## config.mk

```make
export PLATFORM = asap7
export DESIGN_NAME = adder_share_arb_flat
export DESIGN_NICKNAME = d
export VERILOG_FILES = /design/src/rtl/adder_share_arb_if.sv /design/src/rtl/adder_share_arb.sv /design/src/flat_wrapper.sv
export SDC_FILE = /design/constraint.sdc
export NUM_CORES = 1
export LEC_CHECK = 0
export ABC_AREA = 1
export BUFFER_PORTS_ARGS = -buffer_cell BUFx2_ASAP7_75t_R
export CORE_MARGIN = 2
export CORE_UTILIZATION = 45
export CORNER = BC
export DETAILED_ROUTE_END_ITERATION = 8
export PLACE_DENSITY = 0.75
export SYNTH_ARGS = -nofsm -noshare
export SYNTH_HDL_FRONTEND = slang
export SYNTH_SLANG_ARGS = --single-unit
```

## constraint.sdc

```tcl
# times in ps, capacitances in fF
create_clock -name clk -period 402 [get_ports clk]
set_clock_uncertainty 20 [all_clocks]
set_input_delay 80.4 -clock clk [delete_from_list [all_inputs] [get_ports clk]]
set_output_delay 80.4 -clock clk [all_outputs]
set_load 10 [all_outputs]
```

## src/rtl/adder_share_arb_if.sv

```systemverilog
// Bundle of requester, shared-adder and response signals around adder_share_arb.
// The slave side is the arbiter. The master side is its environment: the requesters plus the adder.
interface adder_share_arb_if #(
  parameter int N = 4,
  parameter int W = 10
);
  localparam int IDW = (N > 2) ? $clog2(N) : 1;

  logic [N-1:0]   req;
  logic [N*W-1:0] op_a;
  logic [N*W-1:0] op_b;
  logic           hold;
  logic [N-1:0]   ack;
  logic [N-1:0]   busy;
  logic           add_start;
  logic [W-1:0]   add_a;
  logic [W-1:0]   add_b;
  logic [W-1:0]   add_y;
  logic           rsp_valid;
  logic [IDW-1:0] rsp_id;
  logic [W-1:0]   rsp_data;

  modport master (
    output req, op_a, op_b, hold, add_y,
    input  ack, busy, add_start, add_a, add_b, rsp_valid, rsp_id, rsp_data
  );

  modport slave (
    input  req, op_a, op_b, hold, add_y,
    output ack, busy, add_start, add_a, add_b, rsp_valid, rsp_id, rsp_data
  );
endinterface

```

## src/rtl/adder_share_arb.sv

```systemverilog
// Round-robin arbiter sharing one pipelined adder between N requesters.
// It tracks each issued operation through the adder latency and returns each sum with its requester ID.
module adder_share_arb #(
  parameter int W   = 10,
  parameter int N   = 4,
  parameter int LAT = 2
) (
  input logic           clk,
  input logic           rst_n,
  adder_share_arb_if.slave bus
);
  localparam int IDW = (N > 2) ? $clog2(N) : 1;

  logic [IDW-1:0] ptr;
  logic [N-1:0]   elig;
  logic [N-1:0]   grant_oh;
  logic [N-1:0]   clr_oh;
  logic           found;
  logic [IDW-1:0] gid;
  logic [LAT:0]   vld_p;
  logic [IDW-1:0] id_p [LAT+1];

  // Returns {found, index} of the first eligible requester after p, wrapping modulo N.
  function automatic logic [IDW:0] rr_pick(input logic [N-1:0] e, input logic [IDW-1:0] p);
    logic [IDW:0] r;
    int idx;
    r = '0;
    for (int k = 1; k <= N; k++) begin
      idx = (int'(p) + k) % N;
      if (!r[IDW] && e[idx]) r = {1'b1, IDW'(idx)};
    end
    return r;
  endfunction

  // Grant stage: ack depends only on req, busy, hold and ptr; it is forced low while in reset.
  assign elig         = bus.req & ~bus.busy & {N{~bus.hold}};
  assign {found, gid} = rst_n ? rr_pick(elig, ptr) : '0;
  assign grant_oh     = found ? (N'(1) << gid) : '0;
  assign bus.ack      = grant_oh;
  assign clr_oh       = vld_p[LAT] ? (N'(1) << id_p[LAT]) : '0;

  // Issue stage and tracking pipeline: stage 0 is aligned with add_start.
  always_ff @(posedge clk or negedge rst_n) begin
    if (!rst_n) begin
      ptr           <= IDW'(N - 1);
      bus.busy      <= '0;
      bus.add_start <= 1'b0;
      bus.add_a     <= '0;
      bus.add_b     <= '0;
      vld_p         <= '0;
      bus.rsp_valid <= 1'b0;
      bus.rsp_id    <= '0;
      bus.rsp_data  <= '0;
    end else begin
      bus.add_start <= found;
      if (found) begin
        bus.add_a <= bus.op_a[int'(gid)*W +: W];
        bus.add_b <= bus.op_b[int'(gid)*W +: W];
        ptr       <= gid;
      end
      vld_p <= {vld_p[LAT-1:0], found};
      // A busy requester is never granted, so the set and clear masks never overlap.
      bus.busy      <= (bus.busy | grant_oh) & ~clr_oh;
      bus.rsp_valid <= vld_p[LAT];
      if (vld_p[LAT]) begin
        bus.rsp_id   <= id_p[LAT];
        bus.rsp_data <= bus.add_y;
      end
    end
  end

  // ID pipeline: its content matters only where the matching vld_p bit is set.
  always_ff @(posedge clk) begin
    id_p[0] <= gid;
    for (int s = 1; s <= LAT; s++) id_p[s] <= id_p[s-1];
  end
endmodule
```

## src/flat_wrapper.sv

```systemverilog
// flat-port wrapper written by rule: the top's interface ports become plain ports
module adder_share_arb_flat 
#(
  parameter int W   = 10,
  parameter int N   = 4,
  parameter int LAT = 2
)
  (clk, rst_n, bus_req, bus_op_a, bus_op_b, bus_hold, bus_add_y, bus_ack, bus_busy, bus_add_start, bus_add_a, bus_add_b, bus_rsp_valid, bus_rsp_id, bus_rsp_data);
  adder_share_arb_if #(.N(N), .W(W)) bus_i ();
  input logic clk;
  input logic rst_n;
  input wire logic [$bits(bus_i.req)-1:0] bus_req;
  input wire logic [$bits(bus_i.op_a)-1:0] bus_op_a;
  input wire logic [$bits(bus_i.op_b)-1:0] bus_op_b;
  input wire logic [$bits(bus_i.hold)-1:0] bus_hold;
  input wire logic [$bits(bus_i.add_y)-1:0] bus_add_y;
  output wire logic [$bits(bus_i.ack)-1:0] bus_ack;
  output wire logic [$bits(bus_i.busy)-1:0] bus_busy;
  output wire logic [$bits(bus_i.add_start)-1:0] bus_add_start;
  output wire logic [$bits(bus_i.add_a)-1:0] bus_add_a;
  output wire logic [$bits(bus_i.add_b)-1:0] bus_add_b;
  output wire logic [$bits(bus_i.rsp_valid)-1:0] bus_rsp_valid;
  output wire logic [$bits(bus_i.rsp_id)-1:0] bus_rsp_id;
  output wire logic [$bits(bus_i.rsp_data)-1:0] bus_rsp_data;
  assign bus_i.req = bus_req;
  assign bus_i.op_a = bus_op_a;
  assign bus_i.op_b = bus_op_b;
  assign bus_i.hold = bus_hold;
  assign bus_i.add_y = bus_add_y;
  assign bus_ack = bus_i.ack;
  assign bus_busy = bus_i.busy;
  assign bus_add_start = bus_i.add_start;
  assign bus_add_a = bus_i.add_a;
  assign bus_add_b = bus_i.add_b;
  assign bus_rsp_valid = bus_i.rsp_valid;
  assign bus_rsp_id = bus_i.rsp_id;
  assign bus_rsp_data = bus_i.rsp_data;
  adder_share_arb #(.W(W), .N(N), .LAT(LAT)) u_core (.clk(clk), .rst_n(rst_n), .bus(bus_i));
endmodule
```

==> impl_metrics.tcl, run 1 <==
set metrics [dict create \
    p_int_w 0.000801 \
    core-area_um2 109 \
    hold_path.class "reg2reg" \
    crit_path_max_incr_delay_ps 51 \
    cp_max_fo 5 \
    slew_headroom_pct 56.9 \
    layout_setup_ws_ps 10.9 \
    power_switching_w 0.00113 \
    vias 4080 \
    timing.hold.ws_ps 6.04 \
    yosys_warnings 2 \
    numPortBuffers 138 \
    pre_cts_ws_ps 19.1 \
    cap_violations 0 \
    drt-pass1-iter-count 4 \
    path_clk_slew_ps 34 \
    power.density_nw_per_um2 29300 \
    gp_congestion 0.549 \
    cts_tree "built" \
    synth_area_um2 51.3 \
    leakage_nw 33.0 \
    ys_types 22 \
    setup_violations 0 \
    synth_area_leaders "DFFASRHQNx1 (31%), OAI21x1 (12%), AOI21x1 (12%), NOR2x1 (6.7%), NAND3x1 (6.6%)" \
    numClockSinks 48 \
    maxSlewViolCount 0 \
    layout-drive-gt1-share_pct 33.4 \
    synthFlopType "DFFASRHQNx1" \
    min_period_ps 391 \
    diodes 0 \
    worstPathArrival_ps 291 \
    clkLatencyLatePin_ps 44 \
    ys_seq_area_share_pct 34.5 \
    grt_pass1_vias 3918 \
    wl_m4_um 159 \
    wl_m2_um 422 \
    synth_seq_cells 48 \
    wl_m3_um 554 \
    wl_per_cell_um 1.90 \
    die-area_um2 215 \
    core.rowCount 38 \
    grt_overflow 0 \
    grt_max_degree 42 \
    p_comb_share_pct 76.6 \
    drc 0 \
    hold_viol 0 \
    final_nets 688 \
    cp_top_family "buffers and inverters" \
    path_common_cell "INVx1" \
    root_buffer "BUFx2" \
    finalInstanceArea_um2 66.0 \
    htree_levels 2 \
    drt_wl_total_mm 1.27 \
    dp_hpwl_mm 1.04 \
    netlist_instances 408 \
    p_clk_share_pct 4.5 \
    start_util_pct 47.2 \
    synth_top_area_cell "DFFASRHQNx1" \
    yosys-top-cells-count "INVx1 (62), OAI21x1 (53), AOI21x1 (52), DFFASRHQNx1 (42), NOR2x1 (39)" \
    ctsHoldBuffers 0 \
    synth_top_area_share_pct 31.0 \
    viasPerCell 6.11 \
    pwr-share-seq_pct 18.9 \
    synth_most_common_cell "INVx1" \
    path_buf_inv 6 \
    max-vdd-ir-drop_mv 13.2 \
    clock.fmax_mhz 2560 \
    synthToLayoutAreaGrowth_pct 28.7 \
    track_usage_pct 7.15 \
    end_kind "output pin" \
    synth.avg_cell_area_um2 0.126 \
    die_x_um 14.7 \
    chipHeight_um 14.7 \
    crit_required_ps 302 \
    cts_buffer_depth 2 \
    async_flop_share_pct 87.5 \
    ioPinCount 139 \
    antenna_left 0 \
    period_share_pct 97.3 \
    grt_pass1_wl_mm 2.00 \
    drt_iter0_drc 98 \
    crit_type "reg2out" \
    cp_cell_sequence "BUFx6f > BUFx3 > OAI21x1 > AOI21x1 > NOR2x1 > INVx1 > NAND2x1 > NAND2x2 > NAND2x2 > INVx1 > NAND2x1 > INVx1 > BUFx3" \
    cp-start-kind "register" \
    swShare_pct 58.6 \
    outcome "finished clean" \
    dpl_cell_area_um2 64.4 \
    worstMarginPinSlew_ps 138 \
    cts_made_buffers 5 \
    slowest_stage "DFFASRHQNx1" \
]
==> area by class of cell <==
class / count / area [um^2]
clock buffer: 5 / 0.365
clock inverter: 3 / 0.277
fill: 610 / 42.6
inverter: 65 / 2.92
multi-input combinational: 268 / 28.5
sequential: 48 / 17.7
tap: 76 / 2.22
tie: 42 / 1.84
timing repair buffer: 161 / 12.2
==> layout by cell type (no fill, tap or decap) <==
master       instances
OAI21x1             53
DFFHQNx1             6
XOR2x2               1
AOI22x1              3
BUFx4f               1
BUFx6f               1
INVx1               62
AND3x1              22
TIEHIx1             42
NOR3x1               1
AO21x1              15
AND2x2              22
BUFx3               23
OR4x1                1
AOI21x1             52
NAND2x1             35
NAND2x2              3
BUFx2              141
NOR2x1              39
INVx3                1
INVx2                2
INVx6                1
INVx4                2
NAND3x1             21
DFFASRHQNx1         42
==> sequential cells by signal, indices dropped and copies added, names as in the netlist <==
signal,count
u_core.bus.add_a,10
u_core.bus.add_b,10
u_core.bus.busy,4
u_core.bus.rsp_data,10
u_core.bus.rsp_id,2
u_core.bus.rsp_valid,1
u_core.id_p,6
u_core.ptr,2
u_core.vld_p,3
==> layer usage <==
metal  global-route usage, %  up-vias
M1                         -     1627
M2                      13.9     2110
M5                      4.39        2
M7                         0        -
M4                      4.17       89
M3                      13.0      252
M6                         0        0
==> cell families (layout without fill, tap and decap cells) <==
kind of cell	Yosys count	in the layout	share of synthesized area, %
flops	48	48	34.5
simple gates	144	144	28.1
xor+xnor	1	1	0.313
compound gates	123	123	27.3
buf+inv	91	234	9.78
other cells	1	42	0.0853
==> metrics by stage <==
| stage | setup TNS (ps) | cells | utilization [%] | total power [W] |
|---|---|---|---|---|
| 2_1_floorplan | 0 | 449 | - | 0.00162 |
| 3_3_place_gp | 0 | 650 | 59.3 | 0.00181 |
| 3_5_place_dp | 0 | 650 | 59.3 | 0.00182 |
| 4_1_cts | 0 | 659 | 60.0 | 0.00191 |
| 5_1_grt | -1.07 | 668 | 60.8 | 0.00201 |
| 6_report | 0 | 668 | 60.8 | 0.00193 |
==> power groups by stage <==
| stage | Combinational (W) | Clock [W] | Sequential, W |
|---|---|---|---|
| finish | 0.00148 | 0.0000870 | 0.000366 |
| global route | 0.00155 | 0.0000942 | 0.000371 |
| CTS | 0.00145 | 0.0000896 | 0.000370 |
| detailed placement | 0.00145 | 0 | 0.000378 |
| global placement | 0.00144 | 0 | 0.000377 |
| floorplan | 0.00126 | 0 | 0.000367 |
==> what timing repair did <==
action	4_1_cts	5_1_grt
setup endpoints to repair	3	3
cloned	0	0
pin swaps	0	4
gates resized for setup	0	3
setup buffers	1	9
==> final timing paths <==
kind,start,to,slack [ps],depth (start not counted)
worst max-delay path,u_core.ptr[0],bus_ack[1],11,13
worst min-delay path,u_core.id_p[0][1],u_core.id_p[0][3],6,1
worst max register to register,u_core.ptr[0],u_core.bus.add_b[6],66,12
worst min register to register,u_core.id_p[0][1],u_core.id_p[0][3],6,1
max in group asynchronous,rst_n,u_core.ptr[0],267,2
min in group asynchronous,rst_n,u_core.bus.busy[0],13,1
Note: power is estimated with default switching activity, not from simulation.
==> inputs of run 2 (changes only) <==
--- a/config.mk
+++ b/config.mk
@@ -12,6 +12,7 @@
 export CORNER = BC
 export DETAILED_ROUTE_END_ITERATION = 8
 export PLACE_DENSITY = 0.75
+export REMOVE_ABC_BUFFERS = 1
 export SYNTH_ARGS = -nofsm -noshare
 export SYNTH_HDL_FRONTEND = slang
 export SYNTH_SLANG_ARGS = --single-unit
==> run 2 against run 1 <==
Worst hold slack improved by 1.0 ps. Largest power group unchanged. Global-route usage hardly changed. Largest cell class unchanged. Critical endpoint is now bus_ack[0]. Register-to-register slack better by 5 ps.
==> impl_metrics.tcl, run 2 (synthesis results as in run 1) <==
set metrics [dict create \
    drt_iter0_drc 38 \
    layout_setup_ws_ps 13.4 \
    antenna_left 0 \
    cts_made_buffers 5 \
    dp_hpwl_mm 1.04 \
    worstMarginPinSlew_ps 139 \
    cp-start-kind "register" \
    path_clk_slew_ps 33 \
    dp_cells 648 \
    hold_path.class "reg2reg" \
    vias 4030 \
    layout-drive-gt1-share_pct 32.5 \
    pre_cts_ws_ps 19.6 \
    p_int_w 0.000780 \
    p_clk_share_pct 4.2 \
    clock.fmax_mhz 2570 \
    track_usage_pct 7.18 \
    period_share_pct 96.7 \
    slew_headroom_pct 56.5 \
    grt_max_degree 42 \
    fin_cells 660 \
    synthToLayoutAreaGrowth_pct 27.5 \
    ctsHoldBuffers 0 \
    clkLatencyLatePin_ps 42 \
    grt_overflow 0 \
    core.rowCount 38 \
    gp_congestion 0.526 \
    cap_violations 0 \
    cp_max_fo 5 \
    max-vdd-ir-drop_mv 14.1 \
    crit_path_max_incr_delay_ps 47 \
    chipHeight_um 14.7 \
    cp_top_family "buffers and inverters" \
    pwr-share-seq_pct 19.2 \
    crit_required_ps 302 \
    grt_pass1_vias 3887 \
    setup_violations 0 \
    end_kind "output pin" \
    power.density_nw_per_um2 29100 \
    timing.hold.ws_ps 7.08 \
    root_buffer "BUFx2" \
    totalPowerFinal_w 0.00191 \
    outcome "finished clean" \
    layout_commonest_cell "BUFx2" \
    core-area_um2 109 \
    maxSlewViolCount 0 \
    crit_type "reg2out" \
    grt_pass1_wl_mm 2.00 \
    ioPinCount 139 \
    slowest_stage "DFFASRHQNx1" \
    cts_buffer_depth 2 \
    hold_viol 0 \
    die-area_um2 215 \
    worstPathArrival_ps 288 \
    die_x_um 14.7 \
    viasPerCell 6.11 \
    start_util_pct 47.2 \
    numPortBuffers 138 \
    rsz0062_at_grt "no" \
    cts_tree "built" \
    diodes 0 \
    p_comb_share_pct 76.5 \
    reg_top3 "u_core.bus.add_a: 10 flops, u_core.bus.add_b: 10 flops, u_core.bus.rsp_data: 10 flops" \
    leakage_nw 32.4 \
    power_switching_w 0.00112 \
    drt-pass1-iter-count 3 \
    wl_per_cell_um 1.93 \
    path_buf_inv 6 \
    final_nets 680 \
    path_common_cell "INVx1" \
    swShare_pct 59.0 \
    drt_wl_total_mm 1.28 \
    htree_levels 2 \
    min_period_ps 389 \
    cp_cell_sequence "BUFx6f > BUFx3 > OAI21x1 > NAND2x1 > NAND2x2 > INVx1 > OR4x1 > INVx1 > OAI21x1 > NAND3x1 > INVx1 > BUFx2" \
    drc 0 \
    layout_common_cells "BUFx2 (143), INVx1 (62), OAI21x1 (53), AOI21x1 (52)" \
    numClockSinks 48 \
]
run 2: power by group through the flow:
stage	Sequential (W)	Combinational, W	Clock (W)
floorplan	0.000375	0.00121	0
global placement	0.000380	0.00143	0
detailed placement	0.000382	0.00144	0
CTS	0.000371	0.00146	0.0000831
global route	0.000371	0.00152	0.0000874
finish	0.000366	0.00146	0.0000809
run 2: final timing paths:
path | slack, ps | end | startpoint | depth (start not counted)
min in group asynchronous | 17 | u_core.bus.add_b[8] | rst_n | 1
max in group asynchronous | 278 | u_core.bus.add_b[9] | rst_n | 2
max | 13 | bus_ack[0] | u_core.ptr[0] | 12
min reg2reg | 7 | u_core.id_p[0][3] | u_core.id_p[0][1] | 1
max reg2reg | 71 | u_core.bus.add_a[1] | u_core.bus.busy[1] | 11
min | 7 | u_core.id_p[0][3] | u_core.id_p[0][1] | 1
run 2: area by class of cell:
type	count	area, um^2
clock inverter	3	0.219
tap	76	2.22
fill	595	43.2
tie	42	1.84
sequential	48	17.7
multi-input combinational	268	28.5
inverter	65	2.92
timing repair buffer	153	11.6
clock buffer	5	0.365
run 2: worst register-to-register path: cells and delay by family (launching register included):
family / cells / stage delay [ps]
AND/OR/NAND/NOR: 5 / 131
flip-flops: 1 / 59
AO/OA/AOI/OAI: 4 / 49
buffers and inverters: 2 / 59
run 2: per-stage QoR:
stage	setup TNS, ps	instance area [um^2]	util [%]
5_1_grt	0	65.4	60.2
2_1_floorplan	-1024	51.0	-
3_5_place_dp	0	64.3	59.2
3_3_place_gp	0	64.3	59.2
6_report	0	65.4	60.2
4_1_cts	0	65.2	60.1
run 2: per-layer routing:
layer	wire [um]	global-route usage, %	share of wire, %
M7	0	0	0
M6	0	0	0
M5	83	2.73	6.5
M4	212	5.77	17
M3	530	12.5	42
M2	449	14.6	35
run 2: what timing repair did:
item	4_1_cts	5_1_grt
resized for setup	0	0
setup buffers	3	1
endpoints found under the setup margin	4	3
==> inputs of run 3 (changes only) <==
--- a/config.mk
+++ b/config.mk
@@ -11,6 +11,7 @@
 export CORE_UTILIZATION = 45
 export CORNER = BC
 export DETAILED_ROUTE_END_ITERATION = 8
+export HOLD_SLACK_MARGIN = 10.0
 export PLACE_DENSITY = 0.75
 export REMOVE_ABC_BUFFERS = 1
 export SYNTH_ARGS = -nofsm -noshare
==> constraint.sdc (replaced) <==
# times in ps, capacitances in fF
create_clock -name clk -period 396 [get_ports clk]
set_clock_uncertainty 20 [all_clocks]
set_input_delay 79.2 -clock clk [delete_from_list [all_inputs] [get_ports clk]]
set_output_delay 79.2 -clock clk [all_outputs]
set_load 10 [all_outputs]
==> run 3 against run 2 <==
Worst hold slack better by 2.5 ps. Register-to-register slack got worse by 8 ps. Largest power group unchanged. Largest cell class unchanged. Count of clock-buffer cells in the layout did not move.
==> impl_metrics.tcl, run 3 (synthesis results as in run 1) <==
set metrics [dict create \
    outcome "finished clean" \
    cp_cell_sequence "BUFx6f > INVx4 > OAI21x1 > AOI21x1 > NOR2x1 > OR4x1 > INVx1 > OAI21x1 > NAND3x1 > INVx1 > BUFx2" \
    root_buffer "BUFx2" \
    layout_setup_ws_ps 10.8 \
    hold_path.class "reg2reg" \
    layout_common_cells "BUFx2 (143), INVx1 (62), OAI21x1 (53), AOI21x1 (52)" \
    die-area_um2 215 \
    grt_overflow 0 \
    worstMarginPinSlew_ps 139 \
    hp-start "u_core.id_p[0][2]" \
    drt_iter0_drc 68 \
    slowest_stage "DFFASRHQNx1" \
    power.density_nw_per_um2 29700 \
    rr_worst_depth 14 \
    setup_tns_ps 0 \
    worstPathArrival_ps 286 \
    cp_top_family "simple AND/OR/NAND/NOR gates" \
    power_switching_w 0.00115 \
    hold_depth 1 \
    p_clk_share_pct 4.5 \
    cap_violations 0 \
    reg_top3 "u_core.bus.add_a: 10 flops, u_core.bus.add_b: 10 flops, u_core.bus.rsp_data: 10 flops" \
    leakage_nw 32.8 \
    layout_commonest_cell "BUFx2" \
    drt_wl_total_mm 1.28 \
    path_clk_slew_ps 33 \
    cts_made_buffers 5 \
    grt_pass1_wl_mm 2.03 \
    drt-pass1-iter-count 2 \
    wl_per_cell_um 1.93 \
    grt_max_degree 42 \
    viasPerCell 6.17 \
    cts_buffer_depth 2 \
    hold_viol 0 \
    slew_headroom_pct 56.6 \
    chipHeight_um 14.7 \
    cp-start-kind "register" \
    die_x_um 14.7 \
    ioPinCount 139 \
    p_comb_share_pct 76.5 \
    htree_levels 2 \
    cp_max_fo 6 \
    pre_cts_ws_ps 14.8 \
    drc 0 \
    clock.fmax_mhz 2600 \
    numPortBuffers 138 \
    p_int_w 0.000798 \
    fin_cells 663 \
    period_share_pct 97.3 \
    core.rowCount 38 \
    gp_congestion 0.532 \
    min_period_ps 385 \
    dp_cells 649 \
    antenna_left 0 \
    clkLatencyLatePin_ps 44 \
    grt_pass1_vias 3912 \
    synthToLayoutAreaGrowth_pct 28.1 \
    crit_required_ps 297 \
    final_nets 683 \
    cts_tree "built" \
    hold_path_end "u_core.id_p[0][4]" \
    setup_violations 0 \
    rsz0062_at_grt "yes" \
    core-area_um2 109 \
    max-vdd-ir-drop_mv 19.6 \
    maxSlewViolCount 0 \
    dp_hpwl_mm 1.05 \
    crit_path_max_incr_delay_ps 47 \
    crit_type "reg2out" \
    path_buf_inv 5 \
    vias 4089 \
    reg2reg_from "u_core.ptr[0]" \
    reg2reg_slack_ps 63 \
    diodes 0 \
    numClockSinks 48 \
    track_usage_pct 7.26 \
    end_kind "output pin" \
    r2r-end "u_core.bus.add_a[6]" \
    swShare_pct 59.0 \
    start_util_pct 47.2 \
    pwr-share-seq_pct 19.0 \
    layout-drive-gt1-share_pct 32.9 \
]
[run 3: changes by cell type in the layout (fill, tap and decap cells not counted)]
| cell | previous run | this run |
|---|---|---|
| INVx4 | 1 | 2 |
| INVx5 | 0 | 1 |
| INVx3 | 3 | 1 |
| BUFx3 | 11 | 14 |
[run 3: worst max path at each step]
stage | startpoint | endpoint | cells after the start
4_1_cts | u_core.ptr[0] | bus_ack[1] | 13
3_5_place_dp | bus_hold | bus_ack[1] | 12
6_report | u_core.ptr[0] | bus_ack[0] | 11
3_3_place_gp | bus_hold | bus_ack[0] | 11
2_1_floorplan | u_core.ptr[0] | bus_ack[1] | 10
5_1_grt | u_core.ptr[0] | bus_ack[1] | 13
[run 3: repair_timing]
action | 4_1_cts | 5_1_grt
setup endpoints to repair | 4 | 3
pin swaps | 0 | 2
hold buffers | 2 | 0
setup buffers | 2 | 2
resized for setup | 0 | 2
gates cloned | 0 | 0
endpoints found under the hold margin | 2 | 0
[run 3: routing by layer]
metal	track usage, %	part of all wire, %	wire, um
M5	3.17	7.2	92
M6	0	0	0
M2	14.6	34	442
M4	5.92	17	218
M3	12.5	41	529
M7	0	0	0
[run 3: area by class of cell]
class | instances | area (um^2)
Inverter | 65 | 2.92
Sequential cell | 48 | 17.7
Fill cell | 604 | 42.9
Clock inverter | 3 | 0.262
Multi-Input combinational cell | 268 | 28.5
Tap cell | 76 | 2.22
Timing Repair Buffer | 156 | 11.9
Tie cell | 42 | 1.84
Clock buffer | 5 | 0.365
[run 3: through the flow]
step | hold slack, ps | cell area, um^2 | utilization [%] | power [W]
3_3_place_gp | 8.40 | 64.5 | 59.4 | 0.00184
3_5_place_dp | 8.38 | 64.5 | 59.4 | 0.00186
2_1_floorplan | 8.16 | 51.0 | - | 0.00161
4_1_cts | 10.1 | 65.5 | 60.3 | 0.00195
5_1_grt | 10.4 | 65.7 | 60.5 | 0.00203
6_report | 9.60 | 65.7 | 60.5 | 0.00195
[run 3: power by group through the flow]
stage	Sequential, W	Combinational, W	Clock [W]
4_1_cts	0.000372	0.00149	0.0000891
3_3_place_gp	0.000385	0.00146	0
3_5_place_dp	0.000386	0.00147	0
6_report	0.000371	0.00149	0.0000868
5_1_grt	0.000376	0.00156	0.0000942
2_1_floorplan	0.000381	0.00123	0
